[config.mk]
export PLATFORM = ihp-sg13g2
export DESIGN_NAME = split_flat
export DESIGN_NICKNAME = d
export VERILOG_FILES = /design/src/rtl/split_if.sv /design/src/rtl/split.sv /design/src/flat_wrapper.sv
export SDC_FILE = /design/constraint.sdc
export NUM_CORES = 1
export LEC_CHECK = 0
export BUFFER_PORTS_ARGS = -buffer_cell sg13g2_buf_1
export CAP_MARGIN = 10
export CORE_MARGIN = 30
export CORE_UTILIZATION = 31
export DETAILED_ROUTE_END_ITERATION = 16
export PLACE_DENSITY = 0.83
export RECOVER_POWER = 25
export SYNTH_ARGS = -nofsm -noshare
export SYNTH_HDL_FRONTEND = slang
export SYNTH_SLANG_ARGS = --single-unit
[constraint.sdc]
create_clock -name clk -period 1 [get_ports clk]
set_input_delay 0.15 -clock clk [delete_from_list [all_inputs] [get_ports clk]]
set_output_delay 0.15 -clock clk [all_outputs]
set_load 0.01 [all_outputs]
[src/rtl/split_if.sv]
// Bus bundle for the 1-to-N splitter: one master-side request/response pair plus
// the packed per-slave request/response vectors.
interface split_if #(
  parameter int N_SLAVES = 2,
  parameter int P_SLAVES = 1,
  parameter int ADDR_W   = 32,
  parameter int DATA_W   = 32
);
  localparam int REQ_W  = 1 + ADDR_W + DATA_W + DATA_W / 8;
  localparam int RESP_W = DATA_W + 1;

  logic [REQ_W-1:0]           m_req;   // {valid, addr, wdata, wstrb}
  logic [RESP_W-1:0]          m_resp;  // {rdata, ready}
  logic [N_SLAVES*REQ_W-1:0]  s_req;
  logic [N_SLAVES*RESP_W-1:0] s_resp;

  // Environment side: drives the master request and the slave responses.
  modport master (
    output m_req,
    input  m_resp,
    input  s_req,
    output s_resp
  );

  // Splitter side.
  modport slave (
    input  m_req,
    output m_resp,
    output s_req,
    input  s_resp
  );
endinterface

[src/rtl/split.sv]
// Address-decoded 1-to-N splitter: routes one request to the slave picked by the
// top address bits and steers that slave's response back, one request in flight.
module split #(
  parameter int N_SLAVES = 2,
  parameter int P_SLAVES = 1,
  parameter int ADDR_W   = 32,
  parameter int DATA_W   = 32
) (
  input  logic       clk,
  input  logic       rst_n,
  split_if.slave     bus,
  output logic       busy,
  output logic       prot_err,
  output logic [1:0] dbg_state
);
  localparam int REQ_W  = 1 + ADDR_W + DATA_W + DATA_W / 8;
  localparam int RESP_W = DATA_W + 1;
  localparam logic [P_SLAVES:0] N_SEL = (P_SLAVES + 1)'(N_SLAVES);

  typedef enum logic [1:0] {
    IDLE = 2'd0,
    BUSY = 2'd1,
    ERR  = 2'd2
  } state_t;

  state_t                    state, state_nxt;
  logic [P_SLAVES-1:0]       sel, sel_reg, sel_nxt;
  logic                      valid, in_range, err_set;
  logic [RESP_W-1:0]         resp_arr [N_SLAVES];
  logic [RESP_W-1:0]         resp_sel, resp_held, m_resp_c;
  logic [N_SLAVES*REQ_W-1:0] s_req_c;

  // Handshake: a request is a one-cycle valid pulse; a response is any cycle whose
  // ready bit is 1, and rdata is zero whenever ready is 0.
  assign valid    = bus.m_req[REQ_W-1];
  assign sel      = bus.m_req[REQ_W-2 -: P_SLAVES];
  assign in_range = {1'b0, sel} < N_SEL;

  for (genvar i = 0; i < N_SLAVES; i++) begin : g_resp
    assign resp_arr[i] = bus.s_resp[i*RESP_W +: RESP_W];
  end

  // resp_sel serves the zero-latency path, resp_held the registered BUSY path.
  always_comb begin
    resp_sel  = '0;
    resp_held = '0;
    for (int i = 0; i < N_SLAVES; i++) begin
      if (sel == P_SLAVES'(i))     resp_sel  = resp_arr[i];
      if (sel_reg == P_SLAVES'(i)) resp_held = resp_arr[i];
    end
  end

  always_comb begin
    state_nxt = state;
    sel_nxt   = sel_reg;
    s_req_c   = '0;
    m_resp_c  = '0;
    err_set   = 1'b0;
    case (state)
      IDLE: begin
        if (valid) begin
          if (in_range) begin
            for (int i = 0; i < N_SLAVES; i++) begin
              if (sel == P_SLAVES'(i)) s_req_c[i*REQ_W +: REQ_W] = bus.m_req;
            end
            if (resp_sel[0]) begin
              m_resp_c = resp_sel;
            end else begin
              state_nxt = BUSY;
              sel_nxt   = sel;
            end
          end else begin
            state_nxt = ERR;
          end
        end
      end
      BUSY: begin
        // Any valid here is dropped; only the latched slave can complete.
        err_set = valid;
        if (resp_held[0]) begin
          m_resp_c  = resp_held;
          state_nxt = IDLE;
        end
      end
      ERR: begin
        err_set   = valid;
        m_resp_c  = {{DATA_W{1'b0}}, 1'b1};
        state_nxt = IDLE;
      end
      default: state_nxt = IDLE;
    endcase
  end

  always_ff @(posedge clk or negedge rst_n) begin
    if (!rst_n) begin
      state    <= IDLE;
      sel_reg  <= '0;
      prot_err <= 1'b0;
    end else begin
      state   <= state_nxt;
      sel_reg <= sel_nxt;
      if (err_set) prot_err <= 1'b1;
    end
  end

  assign bus.s_req  = s_req_c;
  assign bus.m_resp = m_resp_c;
  assign busy       = (state != IDLE);
  assign dbg_state  = state;
endmodule

[src/flat_wrapper.sv]
// flat-port wrapper written by rule: the top's interface ports become plain ports
module split_flat 
#(
  parameter int N_SLAVES = 2,
  parameter int P_SLAVES = 1,
  parameter int ADDR_W   = 32,
  parameter int DATA_W   = 32
)
  (clk, rst_n, busy, prot_err, dbg_state, bus_m_req, bus_m_resp, bus_s_req, bus_s_resp);
  split_if #(.N_SLAVES(N_SLAVES), .P_SLAVES(P_SLAVES), .ADDR_W(ADDR_W), .DATA_W(DATA_W)) bus_i ();
  input  logic clk;
  input  logic rst_n;
  output logic busy;
  output logic prot_err;
  output logic [1:0] dbg_state;
  input wire logic [$bits(bus_i.m_req)-1:0] bus_m_req;
  output wire logic [$bits(bus_i.m_resp)-1:0] bus_m_resp;
  output wire logic [$bits(bus_i.s_req)-1:0] bus_s_req;
  input wire logic [$bits(bus_i.s_resp)-1:0] bus_s_resp;
  assign bus_i.m_req = bus_m_req;
  assign bus_m_resp = bus_i.m_resp;
  assign bus_s_req = bus_i.s_req;
  assign bus_i.s_resp = bus_s_resp;
  split #(.N_SLAVES(N_SLAVES), .P_SLAVES(P_SLAVES), .ADDR_W(ADDR_W), .DATA_W(DATA_W)) u_core (.clk(clk), .rst_n(rst_n), .bus(bus_i), .busy(busy), .prot_err(prot_err), .dbg_state(dbg_state));
endmodule
======== After elaboration in Yosys (flattened, before gate mapping) ========
Index checks and enable logic that the tools add are counted.
word-level totals
  output and inout bits ................... 175
  bits in registers ....................... 4
cells by class
  reduce and logical (&&, ||, !) cells .... 5
  multiplexer cells ....................... 15
  eq/ne operators ......................... 5
  bitwise gates (word level) .............. 1
operators by type and width
  cell                                                   number
  2-to-1 mux 138 bit                                     2
  2-to-1 mux 33 bit                                      5
  2-to-1 mux 69 bit                                      2
  one-hot mux 33 bit (3 select lines)                    1
  2-to-1 mux 2 bit                                       3
  AND reduction 3 bit                                    2
  inequality test 2 bit, second input constant           2
  one-hot mux 2 bit (2 select lines)                     1
  == test 2 x 1 -> 1 bit, second input constant          1
  == test 2 bit, second input constant                   1
  logical NOT 2 bit                                      1
  inequality test 2 x 1 -> 1 bit, second input constant  1
  nonzero test 2 bit                                     1
  OR reduction 2 bit                                     1
  2-to-1 mux 1 bit                                       1
  NOT 1 bit                                              1

======== Logic depth before layout (Yosys ltp) ========
Gate-level depths: netlist (run 1).
  depth in word-level cells ............... 4
  gate-level depth with buffers ........... 6
  depth with buffers taken out ............ 3

======== Worst setup path before layout (run 1) ========
No wires, ideal clock.
  path kind ............................... register to output
  start ................................... register u_core.state[0] (netlist: u_core.dbg_state[0])
  end ..................................... output bus_m_resp[10]
  slack ................................... 41 ps
  buffers on the path ..................... 2
  arrival time ............................ 809 ps
  cell stages (with the launch flop) ...... 6
  path through ............................ dfrbpq_1 > nand2b_1 > o21ai_1 > buf_2 > buf_8 > a21o_1
between the ends
  longest elaborated chain between the ends .. 2
  elaborated cells on any way between the ends .. 4
ends and longest elaborated chain
  item                                   RTL line            RTL
  start, declared                        split.sv:26         state_t state, state_nxt;
  start signal, assigned                 split.sv:100        state <= state_nxt;
  == test 2 bit (tied with other cells)  split.sv:59         case (state)
  one-hot mux 33 bit (3 select lines) *  split.sv:59
  end, declared                          flat_wrapper.sv:17  output wire logic [$bits(bus_i.m_resp)-1:0] bus_m_resp;
Every way passes the cells marked *; elsewhere a longest branch is shown, timed or not.

======== Final worst setup path (run 1) ========
  start ................................... register u_core.state[0] (netlist: u_core.dbg_state[0])
  end ..................................... output bus_m_resp[29]
The elaborated chain is that of the path after synthesis.

==> results of run 1 <==
-- critical path: cells and delay by family (launching register included) --
family / cells / cell delay (ns)
buffers and inverters: 3 / 0.36
DFF: 1 / 0.21
AOI/OAI and AO/OA: 2 / 0.25
and+or+nand+nor: 1 / 0.19
-- metal layers --
| layer | up-vias | wire length [um] | track usage |
|---|---|---|---|
| Metal1 | 1612 | - | - |
| Metal2 | 1850 | 12200 | 0.318 |
| Metal3 | 372 | 11500 | 0.197 |
| Metal4 | 14 | 2570 | 0.00357 |
| Metal5 | - | 229 | 0.00103 |
-- cell families (layout without fill, tap and decap cells) --
family          after synthesis  in the layout
simple gates                174            174
compound gates               73             73
buf+inv                      37            388
flops                         3              3
other cells                   1              2
-- power by group through the flow --
stage                     combinational (mW)  sequential (mW)  clock (mW)
after floorplan                        0.576            0.185           0
after global routing                    1.93            0.186       0.172
final                                   1.85            0.185       0.166
after global placement                  1.16            0.180           0
after detailed placement                1.20            0.181           0
after CTS                               1.64            0.181       0.156
-- synth_stat cells (all sizes together) --
| master | number |
|---|---|
| nor2 | 1 |
| or2 | 1 |
| dfrbpq | 3 |
| a21oi | 34 |
| inv | 4 |
| nand2b | 2 |
| and2 | 134 |
| nand3b | 2 |
| tielo | 1 |
| o21ai | 4 |
| a21o | 34 |
| nor2b | 1 |
| buf | 33 |
| a22oi | 1 |
| nand2 | 33 |
-- placed cells by master, fill, tap and decap left out --
cell type / instances
nor2_2: 1
a21o_1: 34
and2_2: 4
o21ai_1: 4
or2_1: 1
buf_2: 163
and2_1: 130
nand2b_2: 1
inv_1: 4
buf_8: 36
nor2b_1: 1
dfrbpq_1: 2
tielo: 2
a22oi_1: 1
nand2_1: 33
dfrbpq_2: 1
nand3b_1: 2
buf_4: 8
nand2b_1: 1
inv_2: 1
buf_16: 22
a21oi_2: 10
a21oi_1: 24
buf_1: 154
-- per-stage QoR --
stage | cell area [um^2] | std cells | util | total power [mW] | worst slack (ns)
CTS | 6790 | 639 | 0.753 | 1.98 | -0.186
floorplan | 2860 | 289 | - | 0.762 | 0.0407
global placement | 5420 | 628 | 0.601 | 1.34 | -0.0513
finish | 7130 | 640 | 0.790 | 2.20 | -0.313
global route | 7130 | 640 | 0.790 | 2.28 | -0.353
detailed placement | 5420 | 628 | 0.601 | 1.38 | -0.0930
-- cell type report --
class	count	area [um^2]
inverter	4	23.6
fill	326	1890
multi-input combinational	247	2380
clock inverter	1	5.44
sequential	3	149
tie	2	14.5
clock buffer	3	43.5
timing repair buffer	380	4520
-- how the worst min path moves through the flow --
stage	from	end	slack (ns)
finish	rst_n	u_core.dbg_state[0]	0.24
global route	rst_n	u_core.dbg_state[0]	0.24
CTS	rst_n	u_core.dbg_state[0]	0.22
detailed placement	u_core.prot_err	u_core.prot_err	0.27
global placement	u_core.prot_err	u_core.prot_err	0.27
floorplan	bus_s_resp[0]	u_core.dbg_state[0]	0.23
-- what timing repair did --
action | CTS | global route
gates resized for setup | 257 | 36
setup buffers | 8 | 4
setup endpoints to repair | 170 | 170
pin swaps | 19 | 6
==> insert_results.sql, run 1 <==
INSERT INTO impl_metrics (metric_group, metric, value, unit) VALUES
('floorplan', 'floorplan.die.width', '156', 'um'),
('routing', 'drc', '0', ''),
('routing', 'vias', '3848', ''),
('yosys', 'post_synth_xor_area_fraction', '0', ''),
('routing', 'vias_per_cell', '6.01', ''),
('placement', 'globalplace.congestion', '0.704', ''),
('floorplan', 'rows', '25', ''),
('pwr', 'cellPowerDensity', '308', 'nW/um^2'),
('hold_path', 'hold_path.class', 'primary input to asynchronous set/reset pin', ''),
('clock_network', 'cts_tree', 'done', ''),
('timing', 'timing.final.setup_violations', '170', ''),
('yosys', 'distinct_cells_synth', '19', ''),
('setup_path', 'timing.rr.end', 'u_core.dbg_state[0]', ''),
('pwr', 'clockPowerShare', '0.076', ''),
('pwr', 'p_seq_frac', '0.084', ''),
('placement', 'hpwl', '19300', 'um'),
('yosys', 'syn-instance-count', '288', ''),
('status', 'outcome', 'finished, violations left', ''),
('setup_path', 'endpoint', 'bus_m_resp[29]', ''),
('timing', 'post-route-worst-setup-slack', '-0.313', 'ns'),
('status', 'violations', 'setup timing', ''),
('placement', 'portBuffers', '309', ''),
('clock_network', 'ctsRootBufferMaster', 'buf_4', ''),
('yosys', 'yosys.area.top_type_share', '0.427', ''),
('global_route', 'pin_count_of_the_biggest_net_entering_global_routing', '9', ''),
('pwr', 'power.share.combinational', '0.840', ''),
('global_route', 'gr-usage-all-layers', '0.127', ''),
('setup_path', 'setup.worst_path.start', 'u_core.dbg_state[0]', ''),
('timing', 'final_critical_path_time_including_i_o_delays_and_setup', '1.31', 'ns'),
('setup_path', 'critical_path_arrival', '1.16', 'ns'),
('floorplan', 'overall_die_height', '156', 'um'),
('yosys', 'yosys-mux-area-fraction', '0', ''),
('clock_network', 'buffers_from_clock_root_to_sink_at_most', '2', ''),
('yosys', 'synth_compound_gate_area_share', '0.276', ''),
('yosys', 'synth.cell_area', '2850', 'um^2'),
('timing', 'worst_slew_margin_rel', '0.925', ''),
('yosys', 'main_combinational_cell_family_by_area_after_synthesis', 'simple AND/OR/NAND/NOR gates', ''),
('clock_network', 'cts.sinks', '3', ''),
('global_route', 'first_pass_grt_wire_length', '32000', 'um'),
('setup_path', 'critical-path-top-cell-by-count', 'buf_2', ''),
('pwr', 'p_leak', '228', 'nW'),
('setup_path', 'endpoint_kind', 'output port', ''),
('routing', 'drt_pass1_iterations', '5', ''),
('yosys', 'leading_cell_types_by_total_area_after_synthesis', 'and2_1 (43%), a21o_1 (15%), a21oi_1 (11%), nand2_1 (8.4%), dfrbpq_1 (5.2%)', ''),
('routing', 'routed_wl', '26500', 'um'),
('finish', 'final_net_count', '778', ''),
('global_route', 'first_global_vias', '3375', ''),
('setup_path', 'crit_path_max_incr_delay', '0.21', 'ns'),
('timing', 'final-hold-violation-count', '0', ''),
('timing', 'fanout_violations', '0', ''),
('timing', 'maxSlewViolCount', '0', ''),
('finish', 'final_layout_size_suffix_gt1_frac', '0.386', ''),
('timing', 'setup-tns-final', '-36.53', 'ns'),
('routing', 'antenna_left', '0', ''),
('timing', 'timing.clock.skew', '0.000301', 'ns'),
('yosys', 'synth-warning-count', '1', ''),
('yosys', 'syn_avg_cell_area', '9.89', 'um^2'),
('pwr', 'power_report.internal_total', '1.30', 'mW'),
('setup_path', 'r2r.worst_path.cells', '5', ''),
('yosys', 'seq_cells_post_synth', '3', ''),
('setup_path', 'critical_path_peak_fanout', '6', ''),
('floorplan', 'io_pins', '312', ''),
('yosys', 'synth.largest_area_cell', 'and2_1', ''),
('setup_path', 'worst-setup-path-type', 'flip-flop to output port', ''),
('timing', 'setup_repair_after_global_routing_missed_its_margin', 'yes', ''),
('timing', 'period_share', '1.31', ''),
('clock_network', 'insertion_delay', '0.16', 'ns'),
('setup_path', 'ff2ff_setup_slack', '0.02', 'ns'),
('clock_network', 'ctsHoldBuffers', '0', ''),
('setup_path', 'worstPathCellList', 'nand3b_1 -> buf_4 -> buf_2 -> a21oi_1 -> a21o_1 -> buf_2', ''),
('finish', 'count_of_inserted_antenna_diode_cells', '0', '');
(Power assumes the default switching activity.)
==> run 2, diff against run 1 <==
Settings changed: ABC_AREA set to 1, CORE_UTILIZATION 31 to 40, PLACE_DENSITY 0.83 to 0.85, SKIP_LAST_GASP set to 1.
==> run 2 against run 1 <==
Compared with the run above: the run still ends with setup timing unresolved; clock power fell by 8%; wire length rose by 8.3%; cell area rose by 26%; sequential share of layout area fell by 0.41 points; register-to-register slack improved by 0.08 ns; synthesized area rose by 63%; combinational power rose by 92%.
==> insert_results.sql, run 2 <==
INSERT INTO impl_metrics (metric_group, metric, value, unit) VALUES
('status', 'outcome', 'finished, violations left', ''),
('status', 'violations', 'setup timing', ''),
('finish', 'areaGrowthSynthToFinish', '92.7', '%'),
('floorplan', 'floorplan.initialDensity', '0.409', ''),
('timing', 'setup_repair_after_global_routing_missed_its_margin', 'yes', ''),
('timing', 'final-hold-violation-count', '0', ''),
('placement', 'hpwl', '21800', 'um'),
('timing', 'maxSlewViolCount', '0', ''),
('clock_network', 'cts.sinks', '3', ''),
('routing', 'vias', '5030', ''),
('routing', 'metal2_wirelength', '14800', 'um'),
('finish', 'most-common-layout-cells', 'nand2_1 (227), buf_1 (176), buf_2 (162)', ''),
('timing', 'timing.clock.skew', '0.00181', 'ns'),
('setup_path', 'endpoint_kind', 'output port', ''),
('pwr', 'power_report.internal_total', '2.10', 'mW'),
('setup_path', 'crit_buf_inv', '5', ''),
('clock_network', 'buffers_from_clock_root_to_sink_at_most', '2', ''),
('finish', 'count_of_inserted_antenna_diode_cells', '0', ''),
('floorplan', 'dieArea', '28200', 'um^2'),
('timing', 'tightestPinTransition', '0.174', 'ns'),
('setup_path', 'setup.worst_path.start', 'u_core.dbg_state[0]', ''),
('yosys', 'leading_cell_types_by_total_area_after_synthesis', 'nand2_1 (36%), nor2_1 (16%), nand3_1 (13%), nor2_2 (8.2%), inv_1 (8.1%)', ''),
('pwr', 'p_leak', '243', 'nW'),
('timing', 'max_freq', '0.850', 'GHz'),
('setup_path', 'ff2ff_setup_slack', '0.10', 'ns'),
('pwr', 'clockPowerShare', '0.039', ''),
('global_route', 'first_global_vias', '4568', ''),
('setup_path', 'crit_path_max_incr_delay', '0.19', 'ns'),
('global_route', 'gr-usage-metal2', '0.318', ''),
('global_route', 'antenna_found_initial', '0', ''),
('setup_path', 'worstPathCellList', 'nor2_2 -> inv_4 -> nor2_2 -> inv_4 -> buf_8 -> buf_2 -> nor2_1 -> buf_2', ''),
('routing', 'drt_pass1_iterations', '4', ''),
('placement', 'postPlaceCellArea', '7320', 'um^2'),
('timing', 'final_critical_path_time_including_i_o_delays_and_setup', '1.18', 'ns'),
('setup_path', 'critical_path_peak_fanout', '6', ''),
('pwr', 'p_seq_frac', '0.058', ''),
('pwr', 'switching_power', '1.83', 'mW'),
('global_route', 'most_heavily_used_metal_layer_in_global_routing', 'Metal2', ''),
('floorplan', 'overall_die_height', '168', 'um'),
('yosys', 'seq_area_frac_synth', '0.0316', ''),
('timing', 'worst_slew_margin_rel', '0.931', ''),
('global_route', 'pin_count_of_the_biggest_net_entering_global_routing', '9', ''),
('setup_path', 'critical_path_arrival', '1.03', 'ns'),
('clock_network', 'cts_tree', 'done', ''),
('pwr', 'power.share.combinational', '0.903', ''),
('yosys', 'yosys.area.top_type_share', '0.365', ''),
('yosys', 'ys_top_cells_by_count', 'nand2_1 (234), nor2_1 (102), inv_1 (69), nand3_1 (65), nor2_2 (35)', ''),
('global_route', 'globalRouteOverflowTotal', '0', ''),
('timing', 'timing.final.setup_violations', '167', ''),
('pwr', 'ir_drop', '4910', 'uV'),
('global_route', 'first_pass_grt_wire_length', '37100', 'um'),
('setup_path', 'timing.rr.end', 'u_core.sel_reg', ''),
('timing', 'fanout_violations', '0', ''),
('floorplan', 'tapcell.inserted', '0', ''),
('setup_path', 'path_depth', '8', ''),
('setup_path', 'endpoint', 'bus_s_req[25]', ''),
('clock_network', 'insertion_delay', '0.15', 'ns'),
('finish', 'final_net_count', '1064', ''),
('routing', 'routed_wl', '28700', 'um'),
('setup_path', 'critical_path.slowest_cell', 'dfrbpq_2', ''),
('timing', 'period_share', '1.18', ''),
('flow_run', 'max_cap_viol', '0', ''),
('setup_path', 'worst-setup-path-type', 'flip-flop to output port', ''),
('clock_network', 'cts_inserted_buffers', '3', ''),
('yosys', 'distinct_cells_synth', '18', ''),
('placement', 'post-place-ws', '-0.0744', 'ns'),
('routing', 'wl_metal4', '2410', 'um'),
('clock_network', 'ctsHoldBuffers', '0', ''),
('yosys', 'synthMostInstantiatedCell', 'nand2_1', ''),
('clock_network', 'clk_pin_slew_worst_paths', '0.03', 'ns'),
('timing', 'post-route-worst-setup-slack', '-0.177', 'ns'),
('hold_path', 'hold_path.class', 'primary input to asynchronous set/reset pin', ''),
('finish', 'final_layout_size_suffix_gt1_frac', '0.393', ''),
('finish', 'postLayoutCellArea', '8970', 'um^2'),
('yosys', 'ys_dominant_reg_cell', 'dfrbpq_1', ''),
('routing', 'drtIter0Drc', '422', ''),
('setup_path', 'worst-endpoint-required', '0.85', 'ns'),
('placement', 'portBuffers', '309', ''),
('floorplan', 'floorplan.die.width', '168', 'um'),
('routing', 'drc', '0', ''),
('clock_network', 'ctsRootBufferMaster', 'buf_4', ''),
('routing', 'vias_per_cell', '5.43', ''),
('finish', 'mostFrequentLayoutCell', 'nand2_1', ''),
('pwr', 'p_sw_frac', '0.466', ''),
('global_route', 'gr-usage-all-layers', '0.121', ''),
('global_route', 'groute.layer.metal3.usage', '0.175', ''),
('placement', 'globalplace.congestion', '0.673', ''),
('routing', 'metal3_wirelength', '11500', 'um'),
('setup_path', 'worstSetupStartpointType', 'flip-flop', ''),
('floorplan', 'fp.coreArea', '11400', 'um^2'),
('routing', 'wl_per_cell', '31.0', 'um'),
('global_route', 'global_route.usage.metal4', '0.00773', ''),
('yosys', 'synth-warning-count', '1', ''),
('pwr', 'cellPowerDensity', '438', 'nW/um^2'),
('clock_network', 'htree_depth', '1', ''),
('yosys', 'synth.cell_area', '4650', 'um^2'),
('setup_path', 'r2r.worst_path.cells', '6', ''),
('yosys', 'syn-instance-count', '565', ''),
('yosys', 'syn_avg_cell_area', '8.24', 'um^2'),
('setup_path', 'worst_path_dominant_cell_family', 'buffers and inverters', ''),
('yosys', 'synth.largest_area_cell', 'nand2_1', ''),
('floorplan', 'io_pins', '312', ''),
('setup_path', 'startpoint_of_the_most_critical_register_to_register_path', 'u_core.dbg_state[0]', ''),
('routing', 'antenna_left', '0', ''),
('floorplan', 'rows', '28', ''),
('yosys', 'seq_cells_post_synth', '3', '');
-- run 2: cell count changes after synthesis, sizes merged, moves of 2 or more --
cell,delta
nand3b,-2
inv,+70
a21oi,-34
nand2,+202
nor2,+136
and2,-134
o21ai,-3
nand3,+65
a21o,-33
buf,+14
-- run 2: how the worst min path moves through the flow --
stage                          startpoint                  end  slack (ns)  cells after the start
final                               rst_n  u_core.dbg_state[0]        0.22                      1
after global routing                rst_n  u_core.dbg_state[0]        0.23                      1
after CTS                           rst_n      u_core.prot_err        0.22                      1
after detailed placement  u_core.prot_err      u_core.prot_err        0.27                      1
after global placement    u_core.prot_err      u_core.prot_err        0.27                      1
after floorplan                     rst_n      u_core.prot_err        0.25                      0
-- run 2: repair_timing --
action                                  in CTS  in global routing
setup buffers                                5                  6
pin swaps                                    3                  5
resized for setup                          255                 75
endpoints found under the setup margin     167                171
-- run 2: power groups by stage --
stage	Sequential [mW]	Combinational [mW]	Clock, mW
final	0.229	3.55	0.153
after global routing	0.231	3.78	0.164
after CTS	0.229	3.10	0.154
after detailed placement	0.217	2.50	0
after global placement	0.216	2.47	0
after floorplan	0.213	1.43	0
-- run 2: routing by layer --
layer | vias to the layer above | part of all wire
Metal5 | - | 0.0011
Metal1 | 2385 | -
Metal3 | 364 | 0.40
Metal2 | 2279 | 0.52
Metal4 | 2 | 0.084
-- run 2: kinds of logic after synthesis --
group | Yosys count | synth area share
flip-flops | 3 | 0.0316
buffers and inverters | 121 | 0.225
other | 1 | 0.00156
AO/OA/AOI/OAI | 2 | 0.00468
AND/OR/NAND/NOR | 438 | 0.737
-- run 2: final cells by class --
class / instances / area (um^2)
fill: 541 / 2410
timing repair buffer: 403 / 4540
inverter: 74 / 430
clock inverter: 1 / 5.44
multi-input combinational: 440 / 3780
sequential: 3 / 151
tie: 2 / 14.5
clock buffer: 3 / 43.5
-- run 2: per-stage QoR --
stage                     std cells  hold WS [ns]  power [mW]  setup TNS [ns]   util
after floorplan                 566         0.247        1.65               0      -
after global placement          913         0.275        2.68           -1.91  0.643
after detailed placement        913         0.275        2.72           -2.78  0.643
after CTS                       922         0.224        3.48          -13.25  0.731
after global routing            926         0.226        4.18          -25.52  0.788
final                           926         0.223        3.93          -17.91  0.788
==> run 3, diff against run 2 <==
Settings changed: CORE_MARGIN 30 to 20.
==> run 3 against run 2 <==
Compared with the run above: register-to-register slack better by 0.05 ns; largest power group unchanged; critical path depth stayed put; hold slack improved by 0.0055 ns; via count rose by 3.6%; clock power grew 3%; the flow still finishes with violations (setup timing); die area shrank 22%; clock-buffer cell count stayed put; clock skew about the same; largest cell class unchanged; combinational power about the same; sequential power barely moved; critical path type unchanged; flip-flop and latch count stayed put; maximum frequency fell by 0.22%.
==> insert_results.sql, run 3 (synthesized netlist as in run 2, its figures left out) <==
INSERT INTO impl_metrics (metric_group, metric, value, unit) VALUES
('setup_path', 'ff2ff_setup_slack', '0.15', 'ns'),
('setup_path', 'endpoint', 'bus_s_req[56]', ''),
('finish', 'mostFrequentLayoutCell', 'nand2_1', ''),
('timing', 'worst_slew_margin_rel', '0.936', ''),
('floorplan', 'floorplan.initialDensity', '0.424', ''),
('floorplan', 'io_pins', '312', ''),
('placement', 'post-place-ws', '-0.0578', 'ns'),
('clock_network', 'buffers_from_clock_root_to_sink_at_most', '2', ''),
('pwr', 'total_power', '3.97', 'mW'),
('routing', 'vias_per_cell', '5.63', ''),
('timing', 'setup_repair_after_global_routing_missed_its_margin', 'yes', ''),
('routing', 'metal3_wirelength', '12100', 'um'),
('global_route', 'globalRouteOverflowTotal', '0', ''),
('timing', 'setup-tns-final', '-18.54', 'ns'),
('routing', 'vias', '5211', ''),
('setup_path', 'startpoint_of_the_most_critical_register_to_register_path', 'u_core.sel_reg', ''),
('clock_network', 'cts_tree', 'done', ''),
('setup_path', 'timing.rr.end', 'u_core.dbg_state[0]', ''),
('timing', 'final-hold-violation-count', '0', ''),
('floorplan', 'rows', '27', ''),
('setup_path', 'worst-endpoint-required', '0.85', 'ns'),
('finish', 'areaGrowthSynthToFinish', '93.4', '%'),
('routing', 'drc', '0', ''),
('setup_path', 'critical_path_arrival', '1.03', 'ns'),
('setup_path', 'setup.worst_path.start', 'u_core.dbg_state[0]', ''),
('setup_path', 'worst-setup-path-type', 'flip-flop to output port', ''),
('placement', 'portBuffers', '309', ''),
('clock_network', 'cts_inserted_buffers', '3', ''),
('timing', 'maxSlewViolCount', '0', ''),
('timing', 'timing.clock.skew', '0.00230', 'ns'),
('global_route', 'antenna_found_initial', '0', ''),
('routing', 'antenna_left', '0', ''),
('setup_path', 'worstSetupStartpointType', 'flip-flop', ''),
('timing', 'period_share', '1.18', ''),
('global_route', 'first_pass_grt_wire_length', '35200', 'um'),
('global_route', 'pin_count_of_the_biggest_net_entering_global_routing', '9', ''),
('floorplan', 'tapcell.inserted', '0', ''),
('finish', 'final_layout_size_suffix_gt1_frac', '0.382', ''),
('routing', 'drtIter0Drc', '512', ''),
('timing', 'tightestPinTransition', '0.162', 'ns'),
('timing', 'timing.final.setup_violations', '166', ''),
('global_route', 'gr-usage-all-layers', '0.147', ''),
('status', 'outcome', 'finished, violations left', ''),
('floorplan', 'floorplan.die.width', '148', 'um'),
('clock_network', 'insertion_delay', '0.16', 'ns'),
('routing', 'wl_per_cell', '30.3', 'um'),
('floorplan', 'dieArea', '21900', 'um^2'),
('placement', 'hpwl', '19700', 'um'),
('pwr', 'p_leak', '231', 'nW'),
('pwr', 'cellPowerDensity', '441', 'nW/um^2'),
('routing', 'drt_pass1_iterations', '4', ''),
('hold_path', 'hold_path.class', 'primary input to asynchronous set/reset pin', ''),
('setup_path', 'critical_path_peak_fanout', '8', ''),
('floorplan', 'overall_die_height', '148', 'um'),
('finish', 'final_net_count', '1064', ''),
('clock_network', 'clk_pin_slew_worst_paths', '0.03', 'ns'),
('clock_network', 'ctsRootBufferMaster', 'buf_4', ''),
('routing', 'wl_metal4', '3450', 'um'),
('flow_run', 'max_cap_viol', '0', ''),
('routing', 'routed_wl', '28000', 'um'),
('floorplan', 'fp.coreArea', '11000', 'um^2'),
('global_route', 'first_global_vias', '4678', ''),
('routing', 'metal2_wirelength', '12400', 'um'),
('finish', 'most-common-layout-cells', 'nand2_1 (230), buf_1 (171), buf_2 (167)', ''),
('clock_network', 'htree_depth', '1', ''),
('timing', 'final_critical_path_time_including_i_o_delays_and_setup', '1.18', 'ns'),
('status', 'violations', 'setup timing', ''),
('setup_path', 'r2r.worst_path.cells', '7', ''),
('pwr', 'ir_drop', '10900', 'uV'),
('setup_path', 'endpoint_kind', 'output port', ''),
('placement', 'globalplace.congestion', '0.750', ''),
('timing', 'fanout_violations', '0', ''),
('clock_network', 'cts.sinks', '3', ''),
('timing', 'post-route-worst-setup-slack', '-0.179', 'ns'),
('timing', 'max_freq', '0.848', 'GHz'),
('finish', 'count_of_inserted_antenna_diode_cells', '0', ''),
('finish', 'final_core_utilization', '0.820', ''),
('timing', 'hold_ws', '0.228', 'ns');
==> run 3: cell types whose count changed in the layout (fill, tap and decap cells not counted) <==
cell | previous run | this run
nor2_1 | 18 | 30
nor2_2 | 119 | 107
buf_1 | 176 | 171
buf_2 | 162 | 167
buf_4 | 15 | 11
nand2_1 | 227 | 230
nand2_2 | 8 | 5
buf_16 | 17 | 19
buf_8 | 36 | 38
==> run 3: metal layers <==
layer	up-vias	global-route usage	part of all wire
Metal1	2375	-	-
Metal4	18	0.0107	0.12
Metal5	-	0	0.0059
Metal3	462	0.229	0.43
Metal2	2356	0.369	0.44
==> run 3: layout make-up <==
cell class | count | area, um^2
timing repair buffer | 403 | 4630
multi-input combinational | 440 | 3730
fill | 438 | 1970
inverter | 74 | 430
sequential | 3 | 151
clock buffer | 3 | 43.5
tie | 2 | 14.5
clock inverter | 1 | 5.44
==> run 3: worst min path at each step <==
stage	from	depth (start not counted)	slack [ns]	endpoint
after detailed placement	u_core.prot_err	1	0.27	u_core.prot_err
after floorplan	rst_n	0	0.25	u_core.prot_err
final	rst_n	1	0.23	u_core.dbg_state[0]
after global routing	rst_n	1	0.22	u_core.dbg_state[0]
after global placement	u_core.prot_err	1	0.27	u_core.prot_err
after CTS	rst_n	1	0.22	u_core.prot_err
==> run 3: critical path, cell delays in order (launching register included) <==
cell and delay [ns]:
dfrbpq_2 0.18, nor2_2 0.10, inv_4 0.05, nor2_2 0.09, inv_4 0.08, buf_16 0.10, buf_2 0.10, nor2_1 0.07
buf_2 0.10
==> run 3: where the power goes <==
group / switching, mW / internal, mW
combinational: 1.79 / 1.80
clock: 0.0463 / 0.112
sequential: 0.0272 / 0.202
total: 1.86 / 2.11
==> run 3: what timing repair did <==
item	in CTS	in global routing
hold endpoints to repair	0	0
setup buffers	11	4
pin swaps	4	5
hold buffers	0	0
setup endpoints to repair	169	170
resized for setup	237	81
==> run 3: per-stage QoR <==
| step | area, um^2 | instances |
|---|---|---|
| final | 9000 | 926 |
| after global routing | 9000 | 926 |
| after CTS | 8330 | 926 |
| after detailed placement | 7390 | 913 |
| after global placement | 7390 | 913 |
| after floorplan | 4680 | 566 |
